$ cat src/rtl/xcorr_pkg.sv
// xcorr_pkg: shared FSM state type and width helpers for the cross-correlation engine
package xcorr_pkg;
  typedef enum logic [1:0] {IDLE, MAC, OUT} state_t;
  function automatic int aw_f(input int n);
    return $clog2(n);
  endfunction
  function automatic int lw_f(input int n);
    return $clog2(2 * n - 1);
  endfunction
  function automatic int rw_f(input int dw, input int n);
    return 2 * dw + $clog2(n);
  endfunction
endpackage

$ cat src/rtl/xcorr_mac.sv
// xcorr_mac: signed multiply-accumulate at full result width, no saturation
module xcorr_mac #(
  parameter int DW = 10,
  parameter int RW = 24
) (
  input  logic                 clk,
  input  logic                 rst_n,
  input  logic                 clr,
  input  logic                 en,
  input  logic signed [DW-1:0] a,
  input  logic signed [DW-1:0] b,
  output logic signed [RW-1:0] acc
);
  // clear wins over accumulate; operands widened before multiply
  always_ff @(posedge clk or negedge rst_n)
    if (!rst_n) acc <= '0;
    else if (clr) acc <= '0;
    else if (en) acc <= acc + RW'(a) * RW'(b);
endmodule

$ cat src/rtl/xcorr_engine.sv
// xcorr_engine: lag-serial cross-correlation r[m] of two N-sample buffers; XCORR_PEAK_EN adds peak_lag/peak_val
module xcorr_engine
  import xcorr_pkg::*;
#(
  parameter int N = 16,
  parameter int DW = 10,
  localparam int AW = aw_f(N),
  localparam int LW = lw_f(N),
  localparam int RW = rw_f(DW, N)
) (
  input  logic                 clk,
  input  logic                 rst_n,
  input  logic                 wr_en,
  input  logic                 wr_sel,
  input  logic [AW-1:0]        wr_addr,
  input  logic [DW-1:0]        wr_data,
  input  logic                 start,
  input  logic                 abort,
  output logic                 busy,
  output logic                 out_valid,
  input  logic                 out_ready,
  output logic [LW-1:0]        out_lag,
  output logic signed [RW-1:0] out_data,
  output logic                 done
`ifdef XCORR_PEAK_EN
  ,
  output logic [LW-1:0]        peak_lag,
  output logic signed [RW-1:0] peak_val
`endif
);
  state_t state, nxt;
  logic [AW:0] cnt;
  logic [LW-1:0] lag;
  logic signed [DW-1:0] bufa [N];
  logic signed [DW-1:0] bufb [N];
  logic signed [DW-1:0] a_s, b_s;
  logic accept, last;
  int bi;
  assign busy = state != IDLE;
  assign out_valid = state == OUT;
  assign out_lag = lag;
  assign accept = state == OUT && out_ready && !abort;
  assign last = lag == LW'(2 * N - 2);
  // sample buffers: no reset, writes only while idle
  always_ff @(posedge clk)
    if (wr_en && !busy && int'(wr_addr) < N) begin
      if (wr_sel) bufb[wr_addr] <= wr_data;
      else bufa[wr_addr] <= wr_data;
    end
  // operand fetch: MAC cycle cnt handles term j=cnt-1, B index out of range contributes zero
  always_comb begin
    bi = int'(cnt) + N - 2 - int'(lag);
    a_s = bufa[AW'(cnt - 1'b1)];
    b_s = (bi >= 0 && bi < N) ? bufb[AW'(bi)] : '0;
  end
  // state register
  always_ff @(posedge clk or negedge rst_n)
    if (!rst_n) state <= IDLE;
    else state <= nxt;
  // next state: first MAC cycle clears, then N accumulate cycles; abort beats acceptance
  always_comb begin
    nxt = state;
    case (state)
      IDLE:    nxt = start ? MAC : IDLE;
      MAC:     nxt = abort ? IDLE : (cnt == (AW+1)'(N)) ? OUT : MAC;
      OUT:     nxt = abort ? IDLE : accept ? (last ? IDLE : MAC) : OUT;
      default: nxt = IDLE;
    endcase
  end
  // cycle counter within MAC, current lag and end-of-run pulse
  always_ff @(posedge clk or negedge rst_n)
    if (!rst_n) begin
      cnt <= '0;
      lag <= '0;
      done <= 1'b0;
    end else begin
      cnt <= (state == MAC) ? cnt + 1'b1 : '0;
      lag <= (state == IDLE && start) ? '0 : (accept && !last) ? lag + 1'b1 : lag;
      done <= accept && last;
    end
  xcorr_mac #(.DW(DW), .RW(RW)) u_mac (
    .clk  (clk),
    .rst_n(rst_n),
    .clr  (state == MAC && cnt == '0),
    .en   (state == MAC && cnt != '0),
    .a    (a_s),
    .b    (b_s),
    .acc  (out_data)
  );
`ifdef XCORR_PEAK_EN
  // running maximum over accepted lags; lag 0 seeds it, strict compare keeps the lowest lag on ties
  always_ff @(posedge clk or negedge rst_n)
    if (!rst_n) begin
      peak_lag <= '0;
      peak_val <= '0;
    end else if (accept && (lag == '0 || out_data > peak_val)) begin
      peak_lag <= lag;
      peak_val <= out_data;
    end
`endif
endmodule

$ cat config.mk
export PLATFORM = asap7
export DESIGN_NAME = xcorr_engine
export DESIGN_NICKNAME = d
export VERILOG_FILES = /design/src/rtl/xcorr_pkg.sv /design/src/rtl/xcorr_mac.sv /design/src/rtl/xcorr_engine.sv
export SDC_FILE = /design/constraint.sdc
export NUM_CORES = 1
export LEC_CHECK = 0
export ABC_CLOCK_PERIOD_IN_PS = 2200
export BUFFER_PORTS_ARGS = -buffer_cell BUFx2_ASAP7_75t_R
export CAP_MARGIN = 20
export CORE_ASPECT_RATIO = 0.5
export CORE_MARGIN = 1
export CORE_UTILIZATION = 41
export CORNER = WC
export DETAILED_ROUTE_END_ITERATION = 6
export PLACE_DENSITY = 0.69
export SYNTH_ARGS = -nofsm -noshare
export SYNTH_HDL_FRONTEND = slang
export SYNTH_SLANG_ARGS = --single-unit
$ cat constraint.sdc
# times in ps, capacitances in fF
create_clock -name clk -period 2200 [get_ports clk]
set_input_delay 110 -clock clk [delete_from_list [all_inputs] [get_ports clk]]
set_output_delay 110 -clock clk [all_outputs]
set_load 5 [all_outputs]
==> impl_metrics.yaml, run 1 <==
run_status:
  status: "completed"
route:
  via_per_inst: 7.99
  post-route-drc-count: 0
  via_count: 21946
  wl_mm: 6.88
  drt-pass1-iter-count: 4
  wl_per_cell_um: 2.51
  antenna_left: 0
  drt_iter0_drc: 555
placed_design:
  gp_congestion: 0.582
  post-place-ws_ps: 21.7
  place_hpwl_mm: 4.82
  port_buffers: 52
yosys:
  synthDistinctLibCells: 48
  synth-xor-area-share: 0.0532
  synth_compound_area_frac: 0.236
  synth_seq_cells: 357
  synth_warnings: 1
  syn-cell-area_um2: 325
  synth-simple-area-share: 0.239
  syn_inst: 2558
  yosys.area_share.adder: 0.0715
  avgSynthCellArea_um2: 0.127
  synthFlopType: "DFFHQNx1"
  ys_async_sr_fraction: 0.104
  synth_comb_area_leader: "simple AND/OR/NAND/NOR gates"
  yosysSeqAreaShare: 0.330
clock_network:
  clockRootBuffer: "BUFx8"
  htree_levels: 1
  clock_sinks: 357
  cts_made_buffers: 20
  cts_buffer_depth: 3
  cts_tree: "done"
  worstSkewPairLatency_ps: 142
  clk_pin_slew_ps: 25
critical_path:
  endpoint_kind: "flip-flop"
  crit_start: "out_lag[0]$_DFFE_PN0P_"
  ff2ff_setup_slack_ps: 85
  path_common_cell: "FAx1"
  slowest_delay_ps: 109
  reg2reg_to: "u_mac.acc[22]$_DFFE_PN0P_"
  reg2reg_from: "out_lag[0]$_DFFE_PN0P_"
  startpoint_type: "flip-flop"
  crit_type: "flip-flop to flip-flop"
  worst_ep_arrival_time_ps: 2216
  r2r_cells: 42
  crit_slowest_cell: "FAx1"
  required_ps: 2301
  worst-path-max-fanout: 12
floorplanning:
  die_w_um: 41.8
  core_um2: 784
  die_y_um: 21.9
  die_area_um2: 917
  start_util: 0.415
  fp-row-count: 73
  pin_count: 53
timing:
  slew_violations: 0
  fin_crit_sh: 0.961
  period_needed_ps: 2115
  fin_skew_ps: 19.3
  tns_ps: 0
  maxSlewHeadroom: 0.120
  setup_viol: 0
  fin_ws_ps: 85.1
  worstMarginPinSlew_ps: 282
  fmax_mhz: 473
  finalHoldViolations: 0
layout:
  area_growth_pct: 3.61
  num-fill-cells: 3675
  diodes: 0
  post_route_cells_drive_above_1_share: 0.351
  layout_common_cells: "DFFHQNx1, NAND2x1, AO21x1, OA21x2, AND2x2"
  final_common_cell: "DFFHQNx1"
  layout.nets: 2658
global_routing:
  overflow: 0
  grt.total_usage: 0.0886
  grt_max_degree: 45
  grt_pass1_vias: 19600
  grt_pass1_wl_mm: 10.6
hold_path:
  worstHoldPathType: "input pin to asynchronous set/reset pin"
run:
  drv_cap: 0
==> layer usage <==
| metal | GRT usage | wire length (um) | part of all wire | vias up |
|---|---|---|---|---|
| M1 | - | - | - | 8263 |
| M2 | 0.224 | 2890 | 0.42 | 12491 |
| M3 | 0.179 | 3270 | 0.48 | 1094 |
| M4 | 0.0175 | 604 | 0.088 | 98 |
| M5 | 0.00944 | 113 | 0.016 | 0 |
| M6 | 0 | 0 | 0 | 0 |
| M7 | 0 | 0 | 0 | - |
==> critical path, delay by kind of cell, from the launching register on <==
family	cells	cell delay, ps
buf+inv	8	296
compound gates	11	488
xor+xnor	2	151
fa+ha+maj	9	574
flops	1	102
simple gates	12	457
==> synthesized netlist by cell type, types with 4 or more instances <==
master | instances | area [um2]
AND2x2 | 210 | 18.4
AND3x1 | 53 | 4.64
AND4x1 | 11 | 1.12
AND5x1 | 4 | 0.467
AO211x2 | 5 | 1.17
AO21x1 | 247 | 21.6
AO221x1 | 20 | 2.92
AO22x1 | 14 | 1.84
AO32x1 | 4 | 0.467
AOI21x1 | 24 | 2.80
AOI22x1 | 4 | 0.583
BUFx2 | 163 | 11.9
BUFx3 | 10 | 0.875
BUFx6f | 6 | 0.875
DFFASRHQNx1 | 37 | 14.0
DFFHQNx1 | 320 | 93.3
FAx1 | 87 | 17.8
INVx1 | 207 | 9.05
MAJx2 | 42 | 5.51
NAND2x1 | 290 | 25.4
NAND3x1 | 11 | 1.76
NOR2x1 | 163 | 14.3
OA211x2 | 65 | 7.58
OA21x2 | 234 | 23.9
OA222x2 | 13 | 2.27
OA22x2 | 34 | 4.96
OAI21x1 | 26 | 3.03
OAI22x1 | 4 | 0.583
OR2x2 | 32 | 2.80
OR3x1 | 70 | 6.12
OR4x1 | 12 | 1.22
OR5x1 | 4 | 0.467
XNOR2x1 | 9 | 1.57
XNOR2x2 | 67 | 10.7
XOR2x2 | 31 | 4.97
==> metrics by stage <==
| step | cells | utilization | area (um2) | hold slack, ps |
|---|---|---|---|---|
| finish | 2747 | 0.430 | 337 | 6.95 |
| global route | 2747 | 0.430 | 337 | 5.57 |
| CTS | 2733 | 0.428 | 336 | 3.09 |
| detailed placement | 2695 | 0.416 | 326 | 95.5 |
| global placement | 2695 | 0.416 | 326 | 95.0 |
| floorplan | 2594 | - | 327 | 81.8 |
==> state kept, by name, summed over array words and instances, names as in the netlist <==
register and count:
u_mac.acc 24, out_lag 5, state 2, bufb 160, cnt 5, done 1
bufa 160
==> kinds of logic after synthesis <==
group	Yosys count
simple gates	866
compound gates	710
buf+inv	388
flops	357
fa+ha+maj	129
xor+xnor	107
other cells	1
==> layout make-up <==
type	instances	area, um2	share of cell area
clock buffers	29	8.38	0.0249
clock inverters	7	1.39	0.00411
inverters	209	9.19	0.0273
multi-input cells	1812	195	0.579
flip-flops and latches	357	107	0.319
well taps	183	5.34	0.0158
tie cells	37	1.62	0.00480
repair buffers	113	8.68	0.0257
==> worst max-delay path by stage <==
| stage | to | slack (ps) | cells past startpoint |
|---|---|---|---|
| final | u_mac.acc[22]$_DFFE_PN0P_ | 85 | 42 |
| after floorplan | u_mac.acc[22]$_DFFE_PN0P_ | 2 | 44 |
| after global placement | u_mac.acc[22]$_DFFE_PN0P_ | 46 | 38 |
| after global routing | u_mac.acc[22]$_DFFE_PN0P_ | -0.04 | 40 |
| after detailed placement | u_mac.acc[22]$_DFFE_PN0P_ | 22 | 38 |
| after CTS | u_mac.acc[22]$_DFFE_PN0P_ | 16 | 38 |
==> what timing repair did <==
action	in CTS	in global routing
setup endpoints to repair	0	5
hold endpoints to repair	17	0
hold buffers	2	0
resized for setup	0	1
setup buffers	0	13
Power of run 1 is not shown: default switching activity piles up to over one toggle a cycle in this logic, so the estimate is an artifact.
==> run 2: changes to the inputs <==
--- a/config.mk
+++ b/config.mk
@@ -5,6 +5,7 @@
 export SDC_FILE = /design/constraint.sdc
 export NUM_CORES = 1
 export LEC_CHECK = 0
+export ABC_AREA = 1
 export ABC_CLOCK_PERIOD_IN_PS = 2200
 export BUFFER_PORTS_ARGS = -buffer_cell BUFx2_ASAP7_75t_R
 export CAP_MARGIN = 20
==> constraint.sdc (replaced) <==
# times in ps, capacitances in fF
create_clock -name clk -period 2200 [get_ports clk]
set_input_delay 110 -clock clk [delete_from_list [all_inputs] [get_ports clk]]
set_output_delay 110 -clock clk [all_outputs]
set_load 2 [all_outputs]
==> run 2 against run 1 <==
  * Count of clock-buffer cells in the layout unchanged
  * Clock skew decreased by 4.3 ps
  * Fmax increased by 3.6%
  * Area after synthesis increased by 6.1%
  * Critical path type unchanged
==> impl_metrics.yaml, run 2 <==
clock_network:
  clock_sinks: 357
  cts_buffer_depth: 3
  worstSkewPairLatency_ps: 137
  cts_setup_buffers: 0
  clk_pin_slew_ps: 25
  htree_levels: 1
  cts_tree: "done"
  clockRootBuffer: "BUFx8"
  cts_made_buffers: 21
timing:
  setup_viol: 0
  worstMarginPinSlew_ps: 261
  rsz0062_at_grt: "no"
  fmax_mhz: 490
  fin_skew_ps: 15.0
  maxSlewHeadroom: 0.185
  slew_violations: 0
  fin_crit_sh: 0.928
  finalHoldViolations: 0
  period_needed_ps: 2042
  tns_ps: 0
floorplanning:
  die_area_um2: 969
  start_util: 0.416
  core_um2: 830
  fp-row-count: 75
  die_y_um: 22.5
  die_w_um: 43.0
  pin_count: 53
critical_path:
  worst-path-max-fanout: 20
  crit_type: "flip-flop to flip-flop"
  slowest_delay_ps: 140
  startpoint_type: "flip-flop"
  reg2reg_to: "u_mac.acc[23]$_DFFE_PN0P_"
  ff2ff_setup_slack_ps: 158
  r2r_cells: 32
  endpoint_kind: "flip-flop"
  reg2reg_from: "out_lag[0]$_DFFE_PN0P_"
  crit_slowest_cell: "FAx1"
  worst_ep_arrival_time_ps: 2139
  required_ps: 2297
yosys:
  avgSynthCellArea_um2: 0.121
  yosysSeqAreaShare: 0.311
  syn_inst: 2845
  synth_top_area_cell: "DFFHQNx1"
  synthDistinctLibCells: 43
  synth_seq_cells: 357
  ys_async_sr_fraction: 0.104
  synth_warnings: 1
  synth.top_cell.area_share: 0.270
  synthFlopType: "DFFHQNx1"
  synth_common_cells: "INVx1, NAND2x1, DFFHQNx1"
  yosysMostFrequentCell: "INVx1"
  synth_area_leaders: "DFFHQNx1, NAND2x1, NOR2x1"
  syn-cell-area_um2: 345
placed_design:
  place_hpwl_mm: 5.26
  gp_congestion: 0.572
  port_buffers: 52
  placed_cells: 3005
route:
  post-route-drc-count: 0
  wl_per_cell_um: 2.38
  drt_iter0_drc: 481
  antenna_left: 0
  wl_m3_mm: 3.39
  wl_m2_mm: 3.01
  m4WireLength_um: 720
  via_count: 23360
  wl_mm: 7.24
  drt-pass1-iter-count: 6
  via_per_inst: 7.68
layout:
  post_route_cells_drive_above_1_share: 0.205
  layout_common_cells: "INVx1, NAND2x1, DFFHQNx1, NOR2x1, OA21x2"
  stdcell_count: 3041
  reg_top3: "bufa: 160 flops, bufb: 160 flops, u_mac.acc: 24 flops"
  final_common_cell: "INVx1"
  diodes: 0
  area_growth_pct: 2.76
  layout.nets: 2949
global_routing:
  overflow: 0
  grt_max_degree: 51
  grt_pass1_wl_mm: 11.3
  grt.total_usage: 0.0901
  grt_pass1_vias: 21171
run_status:
  status: "completed"
hold_path:
  worstHoldPathType: "input pin to asynchronous set/reset pin"
run:
  drv_cap: 0
[run 2: worst max-delay path: cells and delay by family, from the launching register on]
family | cells | cell delay [ps]
buffers and inverters | 8 | 391
flip-flops | 1 | 134
XOR/XNOR | 4 | 266
AND/OR/NAND/NOR | 5 | 187
AO/OA/AOI/OAI | 9 | 353
adder cells (fa/ha/maj) | 6 | 656
[run 2: final cells by class]
| type | instances | area (um2) |
|---|---|---|
| tap | 188 | 5.48 |
| fill | 4037 | 475 |
| multi-input combinational | 1899 | 206 |
| inverter | 413 | 18.3 |
| timing repair buffer | 112 | 8.33 |
| clock buffer | 29 | 6.93 |
| tie | 37 | 1.62 |
| clock inverter | 6 | 1.06 |
| sequential | 357 | 107 |
[run 2: logic make-up (layout without fill, tap and decap cells)]
| group | Yosys count | in the layout | synth area share |
|---|---|---|---|
| AOI/OAI and AO/OA | 905 | 905 | 0.287 |
| xor gates and xnor gates | 75 | 75 | 0.0349 |
| adders and majority gates | 89 | 89 | 0.0522 |
| buffers and inverters | 588 | 560 | 0.0931 |
| DFF | 357 | 357 | 0.311 |
| other | 1 | 37 | 0.000127 |
| and+or+nand+nor | 830 | 830 | 0.222 |
[run 2: routing by layer]
metal / up-vias / share of wire / track usage
M6: 0 / 0 / 0
M1: 8862 / - / -
M7: - / 0 / 0
M2: 13224 / 0.42 / 0.230
M4: 94 / 0.10 / 0.0205
M3: 1180 / 0.47 / 0.179
M5: 0 / 0.015 / 0.00860
[run 2: timing repair]
action | in CTS | in global routing
resized for setup | 0 | 0
hold buffers | 1 | 0
hold endpoints to repair | 15 | 0
[run 2: how the worst max path moves through the flow]
stage,start,end,slack (ps),cells past startpoint
2_1_floorplan,out_lag[0]$_DFFE_PN0P_,u_mac.acc[22]$_DFFE_PN0P_,324,36
3_3_place_gp,out_lag[0]$_DFFE_PN0P_,u_mac.acc[22]$_DFFE_PN0P_,191,32
3_5_place_dp,out_lag[0]$_DFFE_PN0P_,u_mac.acc[22]$_DFFE_PN0P_,158,32
4_1_cts,out_lag[0]$_DFFE_PN0P_,u_mac.acc[23]$_DFFE_PN0P_,157,32
5_1_grt,out_lag[0]$_DFFE_PN0P_,u_mac.acc[23]$_DFFE_PN0P_,33,32
6_report,out_lag[0]$_DFFE_PN0P_,u_mac.acc[23]$_DFFE_PN0P_,158,32
[run 2: metrics by stage]
step | cell area (um2) | hold WS, ps | utilization | setup slack (ps)
finish | 355 | 8.93 | 0.427 | 158
global route | 355 | 0.958 | 0.427 | 33.3
CTS | 355 | 2.44 | 0.427 | 157
detailed placement | 347 | 83.3 | 0.418 | 158
global placement | 347 | 82.7 | 0.418 | 191
floorplan | 347 | 79.8 | - | 324
Power of run 2 is left out for the same reason.
==> run 3: changes to the inputs <==
--- a/config.mk
+++ b/config.mk
@@ -9,7 +9,7 @@
 export ABC_CLOCK_PERIOD_IN_PS = 2200
 export BUFFER_PORTS_ARGS = -buffer_cell BUFx2_ASAP7_75t_R
 export CAP_MARGIN = 20
-export CORE_ASPECT_RATIO = 0.5
+export CORE_ASPECT_RATIO = 1.75
 export CORE_MARGIN = 1
 export CORE_UTILIZATION = 41
 export CORNER = WC
==> run 3 against run 2 <==
  * Sequential share of layout area shrank 0.36 points
  * Clock skew grew 0.37 ps
  * Count of clock-buffer cells in the layout grew 1
  * Highest routed layer unchanged
  * Utilization grew 0.38 points
  * Worst hold slack lost 1.5 ps
  * Register-to-register slack lost 19 ps
  * Non-clock buffer count grew 6
  * Critical endpoint unchanged
  * Die area shrank 0.25%
  * Fmax shrank 0.93%
==> impl_metrics.yaml, run 3 (synthesis results as in run 2) <==
critical_path:
  crit_type: "flip-flop to flip-flop"
  reg2reg_to: "u_mac.acc[23]$_DFFE_PN0P_"
  r2r_cells: 36
  path_common_cell: "AOI21x1"
  reg2reg_from: "out_lag[0]$_DFFE_PN0P_"
  worst_ep_arrival_time_ps: 2158
  endpoint_kind: "flip-flop"
  crit_slowest_cell: "FAx1"
  ff2ff_setup_slack_ps: 139
  required_ps: 2297
  slowest_delay_ps: 148
  worst-path-max-fanout: 24
  crit_start: "out_lag[0]$_DFFE_PN0P_"
  startpoint_type: "flip-flop"
placed_design:
  placedInstanceArea_um2: 350
  port_buffers: 52
  gp_congestion: 0.584
  post-place-ws_ps: 137
  place_hpwl_mm: 5.57
timing:
  setup_viol: 0
  fin_skew_ps: 15.4
  fin_ws_ps: 139
  period_needed_ps: 2061
  fmax_mhz: 485
  rsz0062_at_grt: "no"
  fin_crit_sh: 0.937
  tns_ps: 0
  slew_violations: 0
  whs_ps: 7.41
  worstMarginPinSlew_ps: 292
  finalHoldViolations: 0
  maxSlewHeadroom: 0.0888
floorplanning:
  core_um2: 833
  die_w_um: 23.9
  pin_count: 53
  fp-row-count: 141
  die_y_um: 40.4
  start_util: 0.414
  die_area_um2: 966
clock_network:
  clock_sinks: 357
  clk_pin_slew_ps: 27
  cts_made_buffers: 20
  cts_resized: 0
  cts_setup_buffers: 0
  htree_levels: 1
  worstSkewPairLatency_ps: 134
  cts_buffer_depth: 3
  cts_tree: "done"
  clockRootBuffer: "BUFx8"
route:
  wl_m2_mm: 2.42
  m4WireLength_um: 364
  wl_m3_mm: 4.38
  wl_per_cell_um: 2.34
  antenna_left: 0
  topRoutingLayerUsed: "M5"
  wl_mm: 7.35
  drt_iter0_drc: 420
  via_count: 22426
  drt-pass1-iter-count: 4
  via_per_inst: 7.14
  post-route-drc-count: 0
layout:
  diodes: 0
  final_common_cell: "INVx1"
  finalInstanceArea_um2: 359
  register_area_um2: 107
  num-fill-cells: 4170
  layout_common_cells: "INVx1, NAND2x1, DFFHQNx1, NOR2x1, OA21x2"
  area_growth_pct: 4.00
  layout.nets: 2954
  reg_top3: "bufa: 160 flops, bufb: 160 flops, u_mac.acc: 24 flops"
  post_route_cells_drive_above_1_share: 0.207
  multi_input_area_um2: 206
hold_path:
  worstHoldPathType: "input pin to asynchronous set/reset pin"
run_status:
  status: "completed"
global_routing:
  grt_max_degree: 70
  grt_pass1_vias: 20902
  grt.total_usage: 0.0925
  grt_pass1_wl_mm: 11.3
  overflow: 0
run:
  drv_cap: 0
[run 3: cell count changes in the layout (fill, tap and decap cells not counted), moves of 2 or more]
cell    change
INVx5       +4
BUFx24      +2
BUFx10      +2
BUFx5       -2
BUFx2       +3
[run 3: metal layers]
metal  vias up  track usage
M7           -            0
M6           0            0
M5           0       0.0180
M4          99      0.00944
M3         710        0.232
M2       12742        0.180
M1        8875            -
[run 3: stage by stage]
| stage | utilization | instances |
|---|---|---|
| CTS | 0.431 | 3142 |
| finish | 0.431 | 3142 |
| floorplan | - | 2881 |
| detailed placement | 0.420 | 3105 |
| global placement | 0.420 | 3105 |
| global route | 0.431 | 3142 |
[run 3: worst max-delay path by stage]
| stage | cells after the start | endpoint |
|---|---|---|
| global route | 34 | u_mac.acc[22]$_DFFE_PN0P_ |
| finish | 36 | u_mac.acc[23]$_DFFE_PN0P_ |
| floorplan | 36 | u_mac.acc[22]$_DFFE_PN0P_ |
| detailed placement | 36 | u_mac.acc[21]$_DFFE_PN0P_ |
| global placement | 36 | u_mac.acc[23]$_DFFE_PN0P_ |
| CTS | 36 | u_mac.acc[21]$_DFFE_PN0P_ |
[run 3: timing repair]
action | CTS | global route
endpoints found under the hold margin | 13 | 0
endpoints found under the setup margin | 0 | 0
hold buffers | 1 | 0
[run 3: worst max-delay path, delay by kind of cell (launching register included)]
kind	cells	cell delay, ps
DFF	1	128
adders and majority gates	6	498
xor gates and xnor gates	2	100
AOI/OAI and AO/OA	14	526
and+or+nand+nor	6	259
buffers and inverters	8	488
[run 3: layout make-up]
| class | instances | area share |
|---|---|---|
| tie cells | 37 | 0.00451 |
| inverters | 413 | 0.0509 |
| clock buffers | 30 | 0.0224 |
| flip-flops and latches | 357 | 0.299 |
| multi-input cells | 1899 | 0.573 |
| clock inverters | 6 | 0.00301 |
| well taps | 282 | 0.0229 |
| repair buffers | 118 | 0.0244 |
Power of run 3 is left out for the same reason.
